Note: the PDK is modified. The flow below ran on IHP SG13G2 with a modified .lib file, in which the cells' delays, pin capacitances and power were randomly rescaled. The results are therefore not those of the original IHP SG13G2. The other PDK files (.lef, .gds, wire RC) are unchanged.

[config.mk]
export PLATFORM = ihp-sg13g2
export DESIGN_NAME = idram_arbiter_flat
export DESIGN_NICKNAME = d
export VERILOG_FILES = /design/src/rtl/idram_arbiter_if.sv /design/src/rtl/idram_arbiter.sv /design/src/flat_wrapper.sv
export SDC_FILE = /design/constraint.sdc
export NUM_CORES = 1
export LEC_CHECK = 0
export ABC_CLOCK_PERIOD_IN_PS = 1250
export BUFFER_PORTS_ARGS = -buffer_cell sg13g2_buf_2
export CAP_MARGIN = 30
export CORE_MARGIN = 20
export CORE_UTILIZATION = 35
export CTS_BUF_LIST = sg13g2_buf_8
export CTS_CLUSTER_SIZE = 7
export DETAILED_ROUTE_END_ITERATION = 7
export GPL_TIMING_DRIVEN = 0
export LIB_FILES = /design/modified/sg13g2_stdcell_typ_1p20V_25C.lib
export PLACE_DENSITY_LB_ADDON = 0.1
export SLEW_MARGIN = 20
export SYNTH_ARGS = -nofsm -noshare
export SYNTH_HDL_FRONTEND = slang
export SYNTH_SLANG_ARGS = --single-unit
[constraint.sdc]
create_clock -name i_clk -period 1.25 [get_ports i_clk]
set_input_delay 0.125 -clock i_clk [delete_from_list [all_inputs] [get_ports i_clk]]
set_output_delay 0.125 -clock i_clk [all_outputs]
set_load 0.03 [all_outputs]
[src/rtl/idram_arbiter_if.sv]
// Requester-side bus of the idram arbiter: command handshake plus read return.
// The requester drives the master modport, the arbiter the slave modport.
interface idram_arbiter_if #(
  parameter int ADDR_W = 9,
  parameter int DATA_W = 8
);
  logic              req;
  logic              we;
  logic [ADDR_W-1:0] addr;
  logic [DATA_W-1:0] wdata;
  logic              ack;
  logic              rvalid;
  logic [DATA_W-1:0] rdata;

  modport master (
    output req, we, addr, wdata,
    input  ack, rvalid, rdata
  );

  modport slave (
    input  req, we, addr, wdata,
    output ack, rvalid, rdata
  );
endinterface

[src/rtl/idram_arbiter.sv]
// Per-access arbiter giving two requesters shared use of the single-port idram.
// Requests are sampled only in IDLE; every output comes straight from a register.
module idram_arbiter #(
  parameter int ADDR_W   = 9,
  parameter int DATA_W   = 8,
  parameter int RR_MODE  = 1,
  parameter int MAX_WAIT = 4
) (
  input  logic              i_clk,
  input  logic              i_rst,
  idram_arbiter_if.slave    a_if,
  idram_arbiter_if.slave    b_if,
  output logic              o_ram_ce,
  output logic              o_ram_we,
  output logic [ADDR_W-1:0] o_ram_addr,
  output logic [DATA_W-1:0] o_ram_din,
  input  logic [DATA_W-1:0] i_ram_dout
);

  localparam int WAIT_W = (MAX_WAIT < 1) ? 1 : $clog2(MAX_WAIT + 1);
  localparam logic [WAIT_W-1:0] WAIT_MAX = WAIT_W'(MAX_WAIT);

  typedef enum logic [1:0] {
    ST_IDLE   = 2'd0,
    ST_CMD    = 2'd1,
    ST_RDWAIT = 2'd2
  } state_t;

  state_t              r_state,    w_state;
  logic                r_owner_b,  w_owner_b;
  logic                r_last_b,   w_last_b;
  logic [WAIT_W-1:0]   r_wait_cnt, w_wait_cnt;
  logic                r_ram_ce,   w_ram_ce;
  logic                r_ram_we,   w_ram_we;
  logic [ADDR_W-1:0]   r_ram_addr, w_ram_addr;
  logic [DATA_W-1:0]   r_ram_din,  w_ram_din;
  logic                r_a_ack,    w_a_ack;
  logic                r_b_ack,    w_b_ack;
  logic                r_a_rvalid, w_a_rvalid;
  logic                r_b_rvalid, w_b_rvalid;
  logic [DATA_W-1:0]   r_a_rdata,  w_a_rdata;
  logic [DATA_W-1:0]   r_b_rdata,  w_b_rdata;
  logic                w_grant_b;

  // Winner selection; only consumed when at least one request is present.
  always_comb begin
    w_grant_b = 1'b0;
    if (a_if.req && b_if.req) begin
      if (RR_MODE != 0) begin
        w_grant_b = ~r_last_b;
      end else begin
        w_grant_b = (r_wait_cnt == WAIT_MAX);
      end
    end else if (b_if.req) begin
      w_grant_b = 1'b1;
    end else begin
      w_grant_b = 1'b0;
    end
  end

  // Next-state and next-output logic; pulses and ram_ce default low.
  always_comb begin
    w_state    = r_state;
    w_owner_b  = r_owner_b;
    w_last_b   = r_last_b;
    w_wait_cnt = r_wait_cnt;
    w_ram_ce   = 1'b0;
    w_ram_we   = 1'b0;
    w_ram_addr = r_ram_addr;
    w_ram_din  = r_ram_din;
    w_a_ack    = 1'b0;
    w_b_ack    = 1'b0;
    w_a_rvalid = 1'b0;
    w_b_rvalid = 1'b0;
    w_a_rdata  = r_a_rdata;
    w_b_rdata  = r_b_rdata;
    case (r_state)
      ST_IDLE: begin
        if (a_if.req || b_if.req) begin
          w_state   = ST_CMD;
          w_owner_b = w_grant_b;
          w_last_b  = w_grant_b;
          w_ram_ce  = 1'b1;
          if (w_grant_b) begin
            w_ram_we   = b_if.we;
            w_ram_addr = b_if.addr;
            w_ram_din  = b_if.wdata;
            w_b_ack    = 1'b1;
          end else begin
            w_ram_we   = a_if.we;
            w_ram_addr = a_if.addr;
            w_ram_din  = a_if.wdata;
            w_a_ack    = 1'b1;
          end
        end else begin
          w_state = ST_IDLE;
        end
        // Starvation guard: counts B's lost arbitrations, saturating.
        if (!b_if.req || w_grant_b) begin
          w_wait_cnt = {WAIT_W{1'b0}};
        end else if (r_wait_cnt != WAIT_MAX) begin
          w_wait_cnt = r_wait_cnt + WAIT_W'(1);
        end else begin
          w_wait_cnt = r_wait_cnt;
        end
      end
      ST_CMD: begin
        w_state = r_ram_we ? ST_IDLE : ST_RDWAIT;
      end
      ST_RDWAIT: begin
        w_state = ST_IDLE;
        if (r_owner_b) begin
          w_b_rdata  = i_ram_dout;
          w_b_rvalid = 1'b1;
        end else begin
          w_a_rdata  = i_ram_dout;
          w_a_rvalid = 1'b1;
        end
      end
      default: begin
        w_state = ST_IDLE;
      end
    endcase
  end

  // State and output registers; reset leaves the pointer favouring A.
  always_ff @(posedge i_clk) begin
    if (i_rst) begin
      r_state    <= ST_IDLE;
      r_owner_b  <= 1'b0;
      r_last_b   <= 1'b1;
      r_wait_cnt <= {WAIT_W{1'b0}};
      r_ram_ce   <= 1'b0;
      r_ram_we   <= 1'b0;
      r_ram_addr <= {ADDR_W{1'b0}};
      r_ram_din  <= {DATA_W{1'b0}};
      r_a_ack    <= 1'b0;
      r_b_ack    <= 1'b0;
      r_a_rvalid <= 1'b0;
      r_b_rvalid <= 1'b0;
      r_a_rdata  <= {DATA_W{1'b0}};
      r_b_rdata  <= {DATA_W{1'b0}};
    end else begin
      r_state    <= w_state;
      r_owner_b  <= w_owner_b;
      r_last_b   <= w_last_b;
      r_wait_cnt <= w_wait_cnt;
      r_ram_ce   <= w_ram_ce;
      r_ram_we   <= w_ram_we;
      r_ram_addr <= w_ram_addr;
      r_ram_din  <= w_ram_din;
      r_a_ack    <= w_a_ack;
      r_b_ack    <= w_b_ack;
      r_a_rvalid <= w_a_rvalid;
      r_b_rvalid <= w_b_rvalid;
      r_a_rdata  <= w_a_rdata;
      r_b_rdata  <= w_b_rdata;
    end
  end

  assign o_ram_ce    = r_ram_ce;
  assign o_ram_we    = r_ram_we;
  assign o_ram_addr  = r_ram_addr;
  assign o_ram_din   = r_ram_din;
  assign a_if.ack    = r_a_ack;
  assign a_if.rvalid = r_a_rvalid;
  assign a_if.rdata  = r_a_rdata;
  assign b_if.ack    = r_b_ack;
  assign b_if.rvalid = r_b_rvalid;
  assign b_if.rdata  = r_b_rdata;

endmodule
[src/flat_wrapper.sv]
// flat-port wrapper written by rule: the top's interface ports become plain ports
module idram_arbiter_flat 
#(
  parameter int ADDR_W   = 9,
  parameter int DATA_W   = 8,
  parameter int RR_MODE  = 1,
  parameter int MAX_WAIT = 4
)
  (i_clk, i_rst, o_ram_ce, o_ram_we, o_ram_addr, o_ram_din, i_ram_dout, a_if_req, a_if_we, a_if_addr, a_if_wdata, a_if_ack, a_if_rvalid, a_if_rdata, b_if_req, b_if_we, b_if_addr, b_if_wdata, b_if_ack, b_if_rvalid, b_if_rdata);
  idram_arbiter_if #(.ADDR_W(ADDR_W), .DATA_W(DATA_W)) a_if_i ();
  idram_arbiter_if #(.ADDR_W(ADDR_W), .DATA_W(DATA_W)) b_if_i ();
  input  logic i_clk;
  input  logic i_rst;
  output logic o_ram_ce;
  output logic o_ram_we;
  output logic [ADDR_W-1:0] o_ram_addr;
  output logic [DATA_W-1:0] o_ram_din;
  input  logic [DATA_W-1:0] i_ram_dout;
  input wire logic [$bits(a_if_i.req)-1:0] a_if_req;
  input wire logic [$bits(a_if_i.we)-1:0] a_if_we;
  input wire logic [$bits(a_if_i.addr)-1:0] a_if_addr;
  input wire logic [$bits(a_if_i.wdata)-1:0] a_if_wdata;
  output wire logic [$bits(a_if_i.ack)-1:0] a_if_ack;
  output wire logic [$bits(a_if_i.rvalid)-1:0] a_if_rvalid;
  output wire logic [$bits(a_if_i.rdata)-1:0] a_if_rdata;
  input wire logic [$bits(b_if_i.req)-1:0] b_if_req;
  input wire logic [$bits(b_if_i.we)-1:0] b_if_we;
  input wire logic [$bits(b_if_i.addr)-1:0] b_if_addr;
  input wire logic [$bits(b_if_i.wdata)-1:0] b_if_wdata;
  output wire logic [$bits(b_if_i.ack)-1:0] b_if_ack;
  output wire logic [$bits(b_if_i.rvalid)-1:0] b_if_rvalid;
  output wire logic [$bits(b_if_i.rdata)-1:0] b_if_rdata;
  assign a_if_i.req = a_if_req;
  assign a_if_i.we = a_if_we;
  assign a_if_i.addr = a_if_addr;
  assign a_if_i.wdata = a_if_wdata;
  assign a_if_ack = a_if_i.ack;
  assign a_if_rvalid = a_if_i.rvalid;
  assign a_if_rdata = a_if_i.rdata;
  assign b_if_i.req = b_if_req;
  assign b_if_i.we = b_if_we;
  assign b_if_i.addr = b_if_addr;
  assign b_if_i.wdata = b_if_wdata;
  assign b_if_ack = b_if_i.ack;
  assign b_if_rvalid = b_if_i.rvalid;
  assign b_if_rdata = b_if_i.rdata;
  idram_arbiter #(.ADDR_W(ADDR_W), .DATA_W(DATA_W), .RR_MODE(RR_MODE), .MAX_WAIT(MAX_WAIT)) u_core (.i_clk(i_clk), .i_rst(i_rst), .a_if(a_if_i), .b_if(b_if_i), .o_ram_ce(o_ram_ce), .o_ram_we(o_ram_we), .o_ram_addr(o_ram_addr), .o_ram_din(o_ram_din), .i_ram_dout(i_ram_dout));
endmodule
[ihp-sg13g2_excerpts/config.mk]
# From ihp-sg13g2/config.mk (excerpt)
# The design's config.mk overrides what is set with ?=.
export DONT_USE_CELLS += \
sg13g2_lgcp_1 \
sg13g2_sighold \
sg13g2_slgcp_1 \
sg13g2_dfrbp_2
export MIN_ROUTING_LAYER    ?= Metal2
export MAX_ROUTING_LAYER    ?= Metal5
[ihp-sg13g2_excerpts/tech.lef]
# From ihp-sg13g2/lef/sg13g2_tech.lef (excerpt)
LAYER Metal2
  TYPE ROUTING ;
  DIRECTION VERTICAL ;
  PITCH 0.48 ;
  WIDTH 0.20 ;
END Metal2
LAYER Metal3
  TYPE ROUTING ;
  DIRECTION HORIZONTAL ;
  PITCH 0.42 ;
  WIDTH 0.20 ;
END Metal3
LAYER Metal4
  TYPE ROUTING ;
  DIRECTION VERTICAL ;
  PITCH 0.48 ;
  WIDTH 0.20 ;
END Metal4
LAYER Metal5
  TYPE ROUTING ;
  DIRECTION HORIZONTAL ;
  PITCH 0.42 ;
  WIDTH 0.20 ;
END Metal5
# From ihp-sg13g2/lef/sg13g2_stdcell.lef (excerpt)
SITE CoreSite
  CLASS CORE ;
  SIZE 0.48 BY 3.78 ;
END CoreSite
[ihp-sg13g2_excerpts/setRC.tcl]
# From ihp-sg13g2/setRC.tcl (excerpt)
# Resistance in kohm and capacitance in pF, per um of wire. Final timing uses extracted values instead.
set_layer_rc -layer Metal2 -resistance 2.53519E-03 -capacitance 1.69121E-04
set_layer_rc -layer Metal3 -resistance 1.54329E-03 -capacitance 1.82832E-04
set_layer_rc -layer Metal4 -resistance 6.31424E-04 -capacitance 1.66454E-04
set_layer_rc -layer Metal5 -resistance 6.84051E-04 -capacitance 8.57431E-05
set_wire_rc -signal -resistance 2.07259E-03 -capacitance 1.73072E-04
set_wire_rc -clock -resistance 2.48603E-03 -capacitance 1.44812E-04
[ihp-sg13g2_excerpts/modified/cells.lib]
/* modified .lib (not the original values) */
/* Excerpt of the modified library that the flow read. It holds, for a selection of cell families,
   the type with the most instances after synthesis of run 1. Some cells of the worst setup path
   after layout of run 1 are included. Some of that path's arcs have their delay table, with only
   the index points near the path's slews and loads. Further tables are examples, with their first
   few index points only. Everything else is left out. */
/* /design/modified/sg13g2_stdcell_typ_1p20V_25C.lib (modified) */
library (sg13g2_stdcell_typ_1p20V_25C) {
  delay_model : table_lookup;
  capacitive_load_unit (1,pf);
  leakage_power_unit : "1pW";
  time_unit : "1ns";
  voltage_unit : "1V";
  nom_voltage : 1.2;
  power_lut_template (POWER_7x7ds1) {
    variable_1 : input_transition_time;
    variable_2 : total_output_net_capacitance;
  }
  lu_table_template (TIMING_DELAY_7x7ds1) {
    variable_1 : input_net_transition;
    variable_2 : total_output_net_capacitance;
  }
  power_lut_template (passive_POWER_7x1ds1) {
    variable_1 : input_transition_time;
  }
  cell (sg13g2_a21oi_1) {
    area : 9.072;
    pin (Y) {
      direction : "output";
      function : "!((A1*A2)+B1)";
      timing () {
        related_pin : "A2";
        timing_sense : negative_unate;
        timing_type : combinational;
        cell_rise (TIMING_DELAY_7x7ds1) {
          index_1 ("0.0186, 0.0966, 0.174");
          index_2 ("0.001, 0.0234");
          values ( \
            "0.0576928, 0.195774", \
            "0.0872807, 0.230619", \
            "0.105143, 0.25985" \
          );
        }
      }
    }
    pin (A1) {
      direction : "input";
      capacitance : 0.00319476;
    }
    pin (A2) {
      direction : "input";
      capacitance : 0.00323246;
    }
    pin (B1) {
      direction : "input";
      capacitance : 0.00305099;
    }
  }
  cell (sg13g2_a221oi_1) {
    area : 14.5152;
    cell_leakage_power : 140.492;
    pin (Y) {
      direction : "output";
      function : "!((A1*A2)+(B1*B2)+C1)";
      internal_power () {
        related_pin : "C1";
        rise_power (POWER_7x7ds1) {
          index_1 ("0.0186, 0.0966, 0.174");
          index_2 ("0.001, 0.0234, 0.039");
          values ( \
            "0.00299732, 0.00324862, 0.00324946", \
            "0.00288208, 0.00305642, 0.00308423", \
            "0.00299033, 0.0030604, 0.00303637" \
          );
        }
      }
    }
    pin (A1) {
      direction : "input";
      capacitance : 0.00314454;
    }
    pin (A2) {
      direction : "input";
      capacitance : 0.00318262;
    }
    pin (B1) {
      direction : "input";
      capacitance : 0.0031;
    }
    pin (B2) {
      direction : "input";
      capacitance : 0.00320183;
    }
    pin (C1) {
      direction : "input";
      capacitance : 0.00302725;
    }
  }
  cell (sg13g2_and2_1) {
    area : 9.072;
    cell_leakage_power : 79.8138;
    pin (X) {
      direction : "output";
      function : "(A*B)";
      timing () {
        related_pin : "A";
        timing_sense : positive_unate;
        timing_type : combinational;
        cell_rise (TIMING_DELAY_7x7ds1) {
          index_1 ("0.0186, 0.0966");
          index_2 ("0.001, 0.0234, 0.039");
          values ( \
            "0.104087, 0.212079, 0.280692", \
            "0.154625, 0.264145, 0.332639" \
          );
        }
      }
    }
    pin (A) {
      direction : "input";
      capacitance : 0.00259341;
    }
    pin (B) {
      direction : "input";
      capacitance : 0.00258684;
    }
  }
  cell (sg13g2_buf_1) {
    area : 7.2576;
    pin (X) {
      direction : "output";
      function : "A";
      timing () {
        related_pin : "A";
        timing_sense : positive_unate;
        timing_type : combinational;
        cell_rise (TIMING_DELAY_7x7ds1) {
          index_1 ("0.0186, 0.0966");
          index_2 ("0.001, 0.0234");
          values ( \
            "0.0750484, 0.174126", \
            "0.125291, 0.225334" \
          );
        }
      }
    }
    pin (A) {
      direction : "input";
      capacitance : 0.00258026;
    }
  }
  cell (sg13g2_buf_2) {
    area : 9.072;
    cell_leakage_power : 119.82;
    pin (X) {
      direction : "output";
      function : "A";
    }
    pin (A) {
      direction : "input";
      capacitance : 0.00298596;
    }
  }
  cell (sg13g2_buf_4) {
    area : 14.5152;
    pin (X) {
      direction : "output";
      function : "A";
      timing () {
        related_pin : "A";
        timing_sense : positive_unate;
        timing_type : combinational;
        cell_rise (TIMING_DELAY_7x7ds1) {
          index_1 ("0.0186, 0.0966, 0.174");
          index_2 ("0.001, 0.0936");
          values ( \
            "0.107003, 0.221173", \
            "0.169969, 0.285925", \
            "0.214524, 0.334214" \
          );
        }
      }
    }
    pin (A) {
      direction : "input";
      capacitance : 0.00422045;
    }
  }
  cell (sg13g2_dfrbpq_1) {
    area : 48.9888;
    cell_leakage_power : 464.57;
    pin (Q) {
      direction : "output";
      function : "IQ";
      timing () {
        related_pin : "CLK";
        timing_sense : non_unate;
        timing_type : rising_edge;
        cell_fall (TIMING_DELAY_7x7ds1) {
          index_1 ("0.0186, 0.0966, 0.174");
          index_2 ("0.001, 0.0234");
          values ( \
            "0.166628, 0.225847", \
            "0.207246, 0.266601", \
            "0.234551, 0.293876" \
          );
        }
      }
    }
    pin (CLK) {
      direction : "input";
      capacitance : 0.00243732;
      internal_power () {
        rise_power (passive_POWER_7x1ds1) {
          index_1 ("0.0186, 0.0966");
          values ( \
            "0.00618621, 0.00596988" \
          );
        }
      }
    }
    pin (D) {
      direction : "input";
      capacitance : 0.00124927;
    }
    pin (RESET_B) {
      direction : "input";
      capacitance : 0.00447626;
    }
    ff (IQ,IQN) {
      clear : "RESET_B'";
      clocked_on : "CLK";
      next_state : "D";
    }
  }
  cell (sg13g2_inv_1) {
    area : 5.4432;
    cell_leakage_power : 55.4428;
    pin (Y) {
      direction : "output";
      function : "!(A)";
      timing () {
        related_pin : "A";
        timing_sense : negative_unate;
        timing_type : combinational;
        cell_rise (TIMING_DELAY_7x7ds1) {
          index_1 ("0.0186, 0.0966");
          index_2 ("0.001, 0.0234, 0.039");
          values ( \
            "0.0236494, 0.0976314, 0.147358", \
            "0.0458084, 0.146486, 0.198193" \
          );
        }
      }
    }
    pin (A) {
      direction : "input";
      capacitance : 0.00338359;
    }
  }
  cell (sg13g2_nand3b_1) {
    area : 12.7008;
    cell_leakage_power : 94.1668;
    pin (Y) {
      direction : "output";
      function : "!(!A_N*B*C)";
      timing () {
        related_pin : "C";
        timing_sense : negative_unate;
        timing_type : combinational;
        cell_rise (TIMING_DELAY_7x7ds1) {
          index_1 ("0.0186, 0.0966");
          index_2 ("0.001, 0.0234, 0.039");
          values ( \
            "0.03277, 0.0999663, 0.145245", \
            "0.064612, 0.145441, 0.191682" \
          );
        }
      }
    }
    pin (A_N) {
      direction : "input";
      capacitance : 0.00211143;
    }
    pin (B) {
      direction : "input";
      capacitance : 0.00282444;
    }
    pin (C) {
      direction : "input";
      capacitance : 0.00284035;
    }
  }
  cell (sg13g2_nor2_1) {
    area : 7.2576;
    cell_leakage_power : 43.9495;
    pin (Y) {
      direction : "output";
      function : "!(A+B)";
      timing () {
        related_pin : "A";
        timing_sense : negative_unate;
        timing_type : combinational;
        cell_rise (TIMING_DELAY_7x7ds1) {
          index_1 ("0.0186, 0.0966");
          index_2 ("0.001, 0.0234, 0.039");
          values ( \
            "0.0474011, 0.195396, 0.296846", \
            "0.07414, 0.230565, 0.332357" \
          );
        }
      }
    }
    pin (A) {
      direction : "input";
      capacitance : 0.00276702;
    }
    pin (B) {
      direction : "input";
      capacitance : 0.00265634;
    }
  }
  cell (sg13g2_o21ai_1) {
    area : 9.072;
    cell_leakage_power : 125.374;
    pin (Y) {
      direction : "output";
      function : "!((A1+A2)*B1)";
      timing () {
        related_pin : "A1";
        timing_sense : negative_unate;
        timing_type : combinational;
        cell_rise (TIMING_DELAY_7x7ds1) {
          index_1 ("0.0186, 0.0966");
          index_2 ("0.001, 0.0234, 0.039");
          values ( \
            "0.0701836, 0.234808, 0.347533", \
            "0.100116, 0.268834, 0.381856" \
          );
        }
      }
      internal_power () {
        related_pin : "B1";
        rise_power (POWER_7x7ds1) {
          index_1 ("0.0186, 0.0966");
          index_2 ("0.001, 0.0234");
          values ( \
            "0.00122556, 0.00159721", \
            "0.00111457, 0.0014264" \
          );
        }
      }
    }
    pin (A1) {
      direction : "input";
      capacitance : 0.00387728;
    }
    pin (A2) {
      direction : "input";
      capacitance : 0.00384169;
    }
    pin (B1) {
      direction : "input";
      capacitance : 0.00369107;
    }
  }
  cell (sg13g2_or3_1) {
    area : 12.7008;
    cell_leakage_power : 117.046;
    pin (X) {
      direction : "output";
      function : "(A+B+C)";
      timing () {
        related_pin : "A";
        timing_sense : positive_unate;
        timing_type : combinational;
        cell_rise (TIMING_DELAY_7x7ds1) {
          index_1 ("0.0186, 0.0966, 0.174");
          index_2 ("0.001, 0.0234, 0.039");
          values ( \
            "0.0800499, 0.163924, 0.218125", \
            "0.130748, 0.215111, 0.269262", \
            "0.165216, 0.250934, 0.305038" \
          );
        }
      }
    }
    pin (A) {
      direction : "input";
      capacitance : 0.0028796;
    }
    pin (B) {
      direction : "input";
      capacitance : 0.00280567;
    }
    pin (C) {
      direction : "input";
      capacitance : 0.00266742;
    }
  }
  cell (sg13g2_tiehi) {
    area : 7.2576;
    cell_leakage_power : 32.517;
    pin (L_HI) {
      direction : "output";
      function : "1";
    }
  }
}
Results with the modified .lib:
# The excerpt's cells in the synthesized netlist of run 1
[synth_cells_by_type] cell="dfrbpq_1" n=43 total_area_um2=2106.5
[synth_cells_by_type] cell="a221oi_1" n=34 total_area_um2=493.5
[synth_cells_by_type] cell="o21ai_1" n=28 total_area_um2=254.0
[synth_cells_by_type] cell="inv_1" n=20 total_area_um2=108.9
[synth_cells_by_type] cell="a21oi_1" n=19 total_area_um2=172.4
[synth_cells_by_type] cell="and2_1" n=18 total_area_um2=163.3
[synth_cells_by_type] cell="nand3b_1" n=10 total_area_um2=127.0
[synth_cells_by_type] cell="buf_2" n=9 total_area_um2=81.6
[synth_cells_by_type] cell="buf_1" n=9 total_area_um2=65.3
[synth_cells_by_type] cell="nor2_1" n=3 total_area_um2=21.8
[synth_cells_by_type] cell="buf_4" n=2 total_area_um2=29.0
[synth_cells_by_type] cell="or3_1" n=1 total_area_um2=12.7
[synth_cells_by_type] cell="tiehi" n=1 total_area_um2=7.3
[synth_cells_by_type] cell="types not in the excerpt (10)" n=32 total_area_um2=341.1
[synth_cells_by_type] cell="all cells" n=229 total_area_um2=3984.4

# Cell delays on the worst setup path of the routed design of run 1
# With extracted wires. A load is pins plus wire; the timer also models wire resistance, so a delay can differ from the table's value at that load.
[layout_path_start] path_type="flip-flop to flip-flop" launch_clk_at_ns=0.2905
[layout_arcs] cell="dfrbpq_1" pins="CLK -> Q" edges="rise -> fall" input_wire_delay_ns=0.0000 input_transition_ns=0.0449 fanout=1 load_cap_pF=0.0039 cell_delay_ns=0.1880
[layout_arcs] cell="buf_2" pins="A -> X" edges="fall -> fall" input_wire_delay_ns=0.0000 input_transition_ns=0.0240 fanout=2 load_cap_pF=0.0105 cell_delay_ns=0.1152
[layout_arcs] cell="buf_2" pins="A -> X" edges="fall -> fall" input_wire_delay_ns=0.0001 input_transition_ns=0.0433 fanout=8 load_cap_pF=0.0304 cell_delay_ns=0.1695
[layout_arcs] cell="nand3b_1" pins="C -> Y" edges="fall -> rise" input_wire_delay_ns=0.0002 input_transition_ns=0.0886 fanout=1 load_cap_pF=0.0060 cell_delay_ns=0.0790
[layout_arcs] cell="buf_1" pins="A -> X" edges="rise -> rise" input_wire_delay_ns=0.0001 input_transition_ns=0.0588 fanout=2 load_cap_pF=0.0087 cell_delay_ns=0.1352
[layout_arcs] cell="buf_4" pins="A -> X" edges="rise -> rise" input_wire_delay_ns=0.0001 input_transition_ns=0.0680 fanout=8 load_cap_pF=0.0366 cell_delay_ns=0.1911
[layout_arcs] cell="nand2_1" pins="B -> Y" edges="rise -> fall" input_wire_delay_ns=0.0003 input_transition_ns=0.0796 fanout=1 load_cap_pF=0.0038 cell_delay_ns=0.0699
[layout_arcs] cell="a21oi_1" pins="A2 -> Y" edges="fall -> rise" input_wire_delay_ns=0.0000 input_transition_ns=0.0421 fanout=1 load_cap_pF=0.0059 cell_delay_ns=0.0974
[layout_path_end] arrival_time_ns=1.3367 required_time_ns=1.3971 path_slack_ns=0.0603

Results with the modified .lib:
==> summary.txt, run 1 <==
Timing
  – Final Critical Period: 1190 ps
  – # setup viols final: 0
  – Worst Clk Skew: 2.93 ps
  – Share of the clock period used by the worst path after layout: 95.2%
  – Least setup slack across all paths after layout: 60.3 ps
  – Worst rel slew slack: 87.5%
  – Pins over their fanout limit: 0
  – Maximum clock frequency: 841 MHz
  – Slew at the pin with the worst max-slew slack: about 310 ps
  – Hold violation total from the final report: 0
  – RSZ-0062 raised after global routing: yes
  – Number of slew-limit violations in the final report: 0

CTS
  – Clock slew at the register clock pins of the worst setup and hold paths: 40 ps
  – Total clock buffers created by CTS: 9
  – Buffer levels on the longest clock path: 2
  – Clk root buf: sg13g2_buf_8
  – CTS tree: done
  – TritonCTS sink count: 43
  – Worst-skew pair later-pin latency: 290 ps
  – Cts-stage hold buffer count: 0
  – H-tree level count: 3

Global routing
  – Largest net degree at the start of global routing: 9
  – Overflow left after global routing: 0
  – Antenna violations before repair: 0
  – Via count of the first global-routing pass: 2225
  – Overall global routing resource usage: 6.29%
  – Wire length of the first global-routing pass: ~15000 um

Place
  – PortBufs: 86
  – Total half-perimeter wirelength after legalization and detailed placement: 8000 um
  – Placed cells: about 380
  – Placement Setup Slack: -642 ps
  – GP Congestion: 0.537

Worst hold path
  – Hold Crit Depth: 3
  – Class of the most critical hold timing path: in2reg

Setup path
  – Critical path fanouts, max: 8
  – Type of element launching the critical path: register
  – Endpoint class of the critical path: register
  – Logic depth of the worst register-to-register path: 7
  – Critical path class: reg2reg
  – Worst path arrival time: approximately 1300 ps
  – Data required time at the worst endpoint: 1400 ps
  – Worst reg-to-reg setup slack: between 60 and 70 ps

Pwr
  – Pwr Total: 0.00243 W
  – Worst VDD drop: about 6000 uV
  – Static power due to leakage: 215 nW
  – Power per standard cell area: 431 nW/um2

Layout
  – Number of nets at the end of the flow: 447
  – Count of non-filler cells in the finished layout: 402
  – Layout cell share with drive strength beyond 1: 33.3%
  – Inserted Diodes: 0
  – Syn-to-layout area delta: 41.4%

Detailed routing
  – Metal3 wire length: 4500 um
  – Number of nets still failing antenna checks after routing: 0
  – Total via count after detailed routing: 2134
  – 1st-pass router iterations: 4
  – DRC viols: 0
  – Violation count after the first detailed-route iteration: around 130
  – Detail-routed net length per standard cell: 25.1 um
  – Detailed-routing wirelength on Metal2: about 5400 um
  – Total routed wirelength: 10100 um
  – Vias/cell: 5.31
  – Metal4 routed WL: 178 um

Yosys
  – Mean instance size in the synthesized netlist: approximately 17 um2
  – Number of different library cells in the post-synthesis netlist: 23
  – Warnings from Yosys: 1
  – Post-synthesis sequential area ratio: 52.9%
  – Number of instances in the synthesized netlist: 229
  – Synthesis-stage register bit count: 43
  – Synthesized cell area: 3980 um2
  – Top FF cell, synth: sg13g2_dfrbpq_1

Flow run
  – Maximum Capacitance Violations: 0

Floorplanning
  – # IOs: 87
  – Initial core utilization: 36.8%
  – Tap cell count: 0
  – Width of the die: 147 um
  – DIE HEIGHT: 147 um
  – Total die area: 21500 um2
  – Placeable Area: 10800 um2
  – Number of standard-cell rows in the floorplan: 27

Run status
  – Status: completed
flip-flops by register name, summed over array words and instances, names as in the netlist, 2 cells and up:
register,count
u_core.a_if.rdata,8
u_core.o_ram_din,8
u_core.r_state,2
u_core.b_if.rdata,8
u_core.o_ram_addr,9
final cells by class:
| type | count | area [um2] |
|---|---|---|
| Fill cell | 645 | 5190 |
| Sequential cell | 43 | 2110 |
| Multi-Input combinational cell | 139 | 1480 |
| Timing Repair Buffer | 118 | 1120 |
| Tie cell | 43 | 312 |
| Buffer | 23 | 249 |
| Clock buffer | 9 | 212 |
| Inverter | 22 | 123 |
| Clock inverter | 5 | 27.2 |
metrics by stage:
stage	hold WS [ps]	instance area, um2	util, %	setup TNS (ps)
after global routing	37.7	5640	52.1	-61.2
after CTS	36.5	5520	51.0	0
final	52.2	5640	52.1	0
after detailed placement	289	5240	48.4	-11930
after global placement	286	5070	46.8	0
after floorplan	241	4290	-	0
Yosys cell counts (2+ instances only):
master,number,area (um2)
sg13g2_buf_2,9,81.6
sg13g2_inv_2,2,14.5
sg13g2_nand3b_1,10,127
sg13g2_dfrbpq_1,43,2110
sg13g2_and2_1,18,163
sg13g2_nand3_1,10,90.7
sg13g2_buf_8,4,94.3
sg13g2_o21ai_1,28,254
sg13g2_nor2_1,3,21.8
sg13g2_a221oi_1,34,494
sg13g2_nand2b_1,2,18.1
sg13g2_a21oi_1,19,172
sg13g2_buf_4,2,29.0
sg13g2_inv_1,20,109
sg13g2_nand2_1,9,65.3
sg13g2_buf_1,9,65.3
where the power goes:
group          internal [W]  switching (W)  total, W
Combinational      0.000190       0.000310  0.000499
Sequential          0.00110      0.0000324   0.00114
Clock              0.000424       0.000367  0.000791
cells in the final DEF (no fill, tap or decap):
| cell type | instances |
|---|---|
| sg13g2_or2_1 | 1 |
| sg13g2_inv_2 | 2 |
| sg13g2_nand3_1 | 10 |
| sg13g2_a21oi_1 | 19 |
| sg13g2_a221oi_1 | 34 |
| sg13g2_nand3b_1 | 10 |
| sg13g2_and2_1 | 17 |
| sg13g2_and2_2 | 1 |
| sg13g2_nor2b_2 | 1 |
| sg13g2_inv_1 | 25 |
| sg13g2_o21ai_1 | 28 |
| sg13g2_nand2b_1 | 2 |
| sg13g2_nand2_1 | 9 |
| sg13g2_nor3_2 | 1 |
| sg13g2_dfrbpq_1 | 41 |
| sg13g2_buf_8 | 16 |
| sg13g2_nor4_1 | 1 |
| sg13g2_dfrbpq_2 | 2 |
| sg13g2_nor2_1 | 3 |
| sg13g2_or3_1 | 1 |
| sg13g2_buf_1 | 23 |
| sg13g2_buf_4 | 6 |
| sg13g2_nor3_1 | 1 |
| sg13g2_tiehi | 43 |
| sg13g2_buf_2 | 105 |
layer usage:
metal	GRT usage, %	part of all wire [%]
Metal2	15.6	54
Metal3	10.2	45
Metal4	0.0215	1.8
Metal5	0	0
critical path: stages, from the launching register on:
cell	delay [ps]
sg13g2_dfrbpq_1	190
sg13g2_buf_2	120
sg13g2_buf_2	170
sg13g2_nand3b_1	80
sg13g2_buf_1	140
sg13g2_buf_4	190
sg13g2_nand2_1	70
sg13g2_a21oi_1	100
final timing paths:
check	start	end
setup / recovery	u_core.r_owner_b	u_core.b_if.rdata[2]
hold / removal	b_if_we	u_core.o_ram_we
setup reg to reg	u_core.r_owner_b	u_core.b_if.rdata[2]
hold reg to reg	u_core.o_ram_we	u_core.r_state[1]
what timing repair did:
item                                    CTS  global route
gates resized for setup                  19            13
gates cloned                              0             0
setup buffers                             0             8
endpoints found under the setup margin   35            26
cell families after synthesis:
| logic type | count (synthesis) | synth area share, % |
|---|---|---|
| AO/OA/AOI/OAI | 81 | 23.1 |
| buffers and inverters | 46 | 9.88 |
| flip-flops | 43 | 52.9 |
| other | 1 | 0.182 |
| AND/OR/NAND/NOR | 58 | 14.0 |
Power figures use the tool's default switching activity.
==> run 2: changes to the inputs <==
==> constraint.sdc (replaced) <==
create_clock -name i_clk -period 1.25 [get_ports i_clk]
set_input_delay 0 -clock i_clk [delete_from_list [all_inputs] [get_ports i_clk]]
set_output_delay 0 -clock i_clk [all_outputs]
set_load 0.03 [all_outputs]
Results with the modified .lib:
==> run 2 against run 1 <==
Sequential power hardly changed; die area is the same; design area up 8.2%; final cell count up 7.5%; largest power group unchanged.
==> summary.txt, run 2 (synthesis gave the netlist of run 1 again) <==
Setup path
  – Type of element launching the critical path: register
  – Critical path class: reg2reg
  – Buffering stage count on the worst path with inverters included: 3
  – Data required time at the worst endpoint: 1390 ps
  – Number of logic stages on the critical path including buffering: 6
  – Critical path fanouts, max: 5
  – Stage delay of the slowest cell on the critical path: 220 ps
  – Family with the most delay on the worst path: buffers and inverters
  – Logic depth of the worst register-to-register path: 6
  – Slowest stage cell, crit path: sg13g2_dfrbpq_1
  – Worst path arrival time: 1340 ps
  – Endpoint class of the critical path: register
  – Crit path cell chain: and2_2 > buf_8 > buf_1 > buf_1 > o21ai_1 > a221oi_1
  – Top cell by count, worst path: sg13g2_buf_1

Timing
  – Least setup slack across all paths after layout: between 40 and 50 ps
  – Maximum clock frequency: 831 MHz
  – Slew at the pin with the worst max-slew slack: 310 ps
  – Pins over their fanout limit: 0
  – Worst rel slew slack: 87.6%
  – Number of slew-limit violations in the final report: 0
  – Final Critical Period: 1200 ps
  – # setup viols final: 0
  – RSZ-0062 raised after global routing: yes
  – Worst Clk Skew: 4.90 ps
  – Hold violation total from the final report: 0
  – Share of the clock period used by the worst path after layout: 96.3%

Place
  – GP Congestion: 0.537
  – Total half-perimeter wirelength after legalization and detailed placement: ~8000 um
  – PortBufs: 86
  – Placement Setup Slack: -584 ps

CTS
  – Total clock buffers created by CTS: 9
  – TritonCTS sink count: 43
  – Clock slew at the register clock pins of the worst setup and hold paths: 50 ps
  – Clk root buf: sg13g2_buf_8
  – CTS tree: done
  – Buffer levels on the longest clock path: 2
  – H-tree level count: 3
  – Worst-skew pair later-pin latency: ~290 ps

Floorplanning
  – Placeable Area: 10800 um2
  – Number of standard-cell rows in the floorplan: 27
  – Tap cell count: 0
  – Total die area: 21500 um2
  – # IOs: 87
  – Initial core utilization: 36.8%
  – Width of the die: 147 um
  – DIE HEIGHT: 147 um

Global routing
  – Antenna violations before repair: 0
  – Overflow left after global routing: 0
  – Largest net degree at the start of global routing: 9
  – Wire length of the first global-routing pass: between 15000 and 20000 um
  – Overall global routing resource usage: 6.52%
  – Via count of the first global-routing pass: between 2000 and 2500

Worst hold path
  – Hold Crit Depth: 3
  – Class of the most critical hold timing path: in2reg

Pwr
  – Worst VDD drop: 6450 uV
  – Power per standard cell area: 406 nW/um2
  – Static power due to leakage: ~200 nW

Detailed routing
  – Detail-routed net length per standard cell: about 24 um
  – Number of nets still failing antenna checks after routing: 0
  – Total routed wirelength: 10400 um
  – DRC viols: 0
  – Violation count after the first detailed-route iteration: 115
  – Vias/cell: 5.23
  – 1st-pass router iterations: 4
  – Total via count after detailed routing: between 2000 and 2500

Layout
  – Commonest non-fill, non-tap cells in the layout: sg13g2_buf_2, sg13g2_tiehi, sg13g2_dfrbpq_1
  – Final core area utilization: 56.3%
  – Most common cell after layout, fill and taps aside: sg13g2_buf_2
  – Sequential cell area: ~2100 um2
  – Area of the multi-input gates: about 1500 um2
  – # fillers: 613
  – Syn-to-layout area delta: 53.0%
  – Number of nets at the end of the flow: around 480
  – Number of flip-flops in the largest register: 9
  – Inserted Diodes: 0
  – Layout cell share with drive strength beyond 1: 30.3%

Run status
  – Status: completed

Flow run
  – Maximum Capacitance Violations: 0
==> run 2: what timing repair did <==
item	4_1_cts	5_1_grt
gates cloned	0	0
endpoints found under the setup margin	34	26
setup buffers	1	10
gates resized for setup	16	13
hold buffers	27	0
endpoints found under the hold margin	34	0
==> run 2: power breakdown <==
part | internal, W | total, W | switching (W)
Clock | 0.000424 | 0.000792 | 0.000368
Sequential | 0.00110 | 0.00114 | 0.0000329
Combinational | 0.000226 | 0.000545 | 0.000319
Total | 0.00175 | 0.00247 | 0.000719
==> run 2: worst paths after layout <==
| check | slack [ps] | startpoint | to |
|---|---|---|---|
| max | 50 | u_core.r_last_b | u_core.o_ram_din[5] |
| max reg2reg | 50 | u_core.r_last_b | u_core.o_ram_din[5] |
| min | 40 | i_rst | u_core.o_ram_addr[7] |
| min reg2reg | 300 | u_core.o_ram_we | u_core.r_state[1] |
==> run 2: cell type report <==
class                           count  area share, %
Tie cell                           43           5.12
Timing Repair Buffer              148           26.0
Clock buffer                        9           3.48
Inverter                           22           2.02
Clock inverter                      5          0.446
Buffer                             23           4.08
Multi-Input combinational cell    139           24.3
Sequential cell                    43           34.6
==> run 2: routing by layer <==
metal	up-vias	wire [um]	part of all wire, %	track usage (%)
Metal5	-	0	0	0
Metal3	49	4530	44	10.2
Metal1	1227	-	-	-
Metal4	0	174	1.7	0.0215
Metal2	983	5700	55	16.6
==> run 2: worst reg2reg max path, delay by kind of cell (launching register included) <==
family          cells  stage delay, ps
buf+inv             3             420
flops               1             220
compound gates      2             220
simple gates        1             200
==> run 2: metrics by stage <==
| stage | hold slack [ps] | setup TNS [ps] | cell area (um2) | total power (W) | std cells |
|---|---|---|---|---|---|
| after floorplan | 116 | 0 | 4290 | 0.00143 | 271 |
| after CTS | 31.4 | 0 | 5960 | 0.00248 | 422 |
| after global placement | 228 | 0 | 5070 | 0.00159 | 357 |
| after detailed placement | 227 | -8610 | 5240 | 0.00162 | 381 |
| final | 42.3 | 0 | 6100 | 0.00247 | 432 |
| after global routing | 41.5 | -43.2 | 6100 | 0.00262 | 432 |
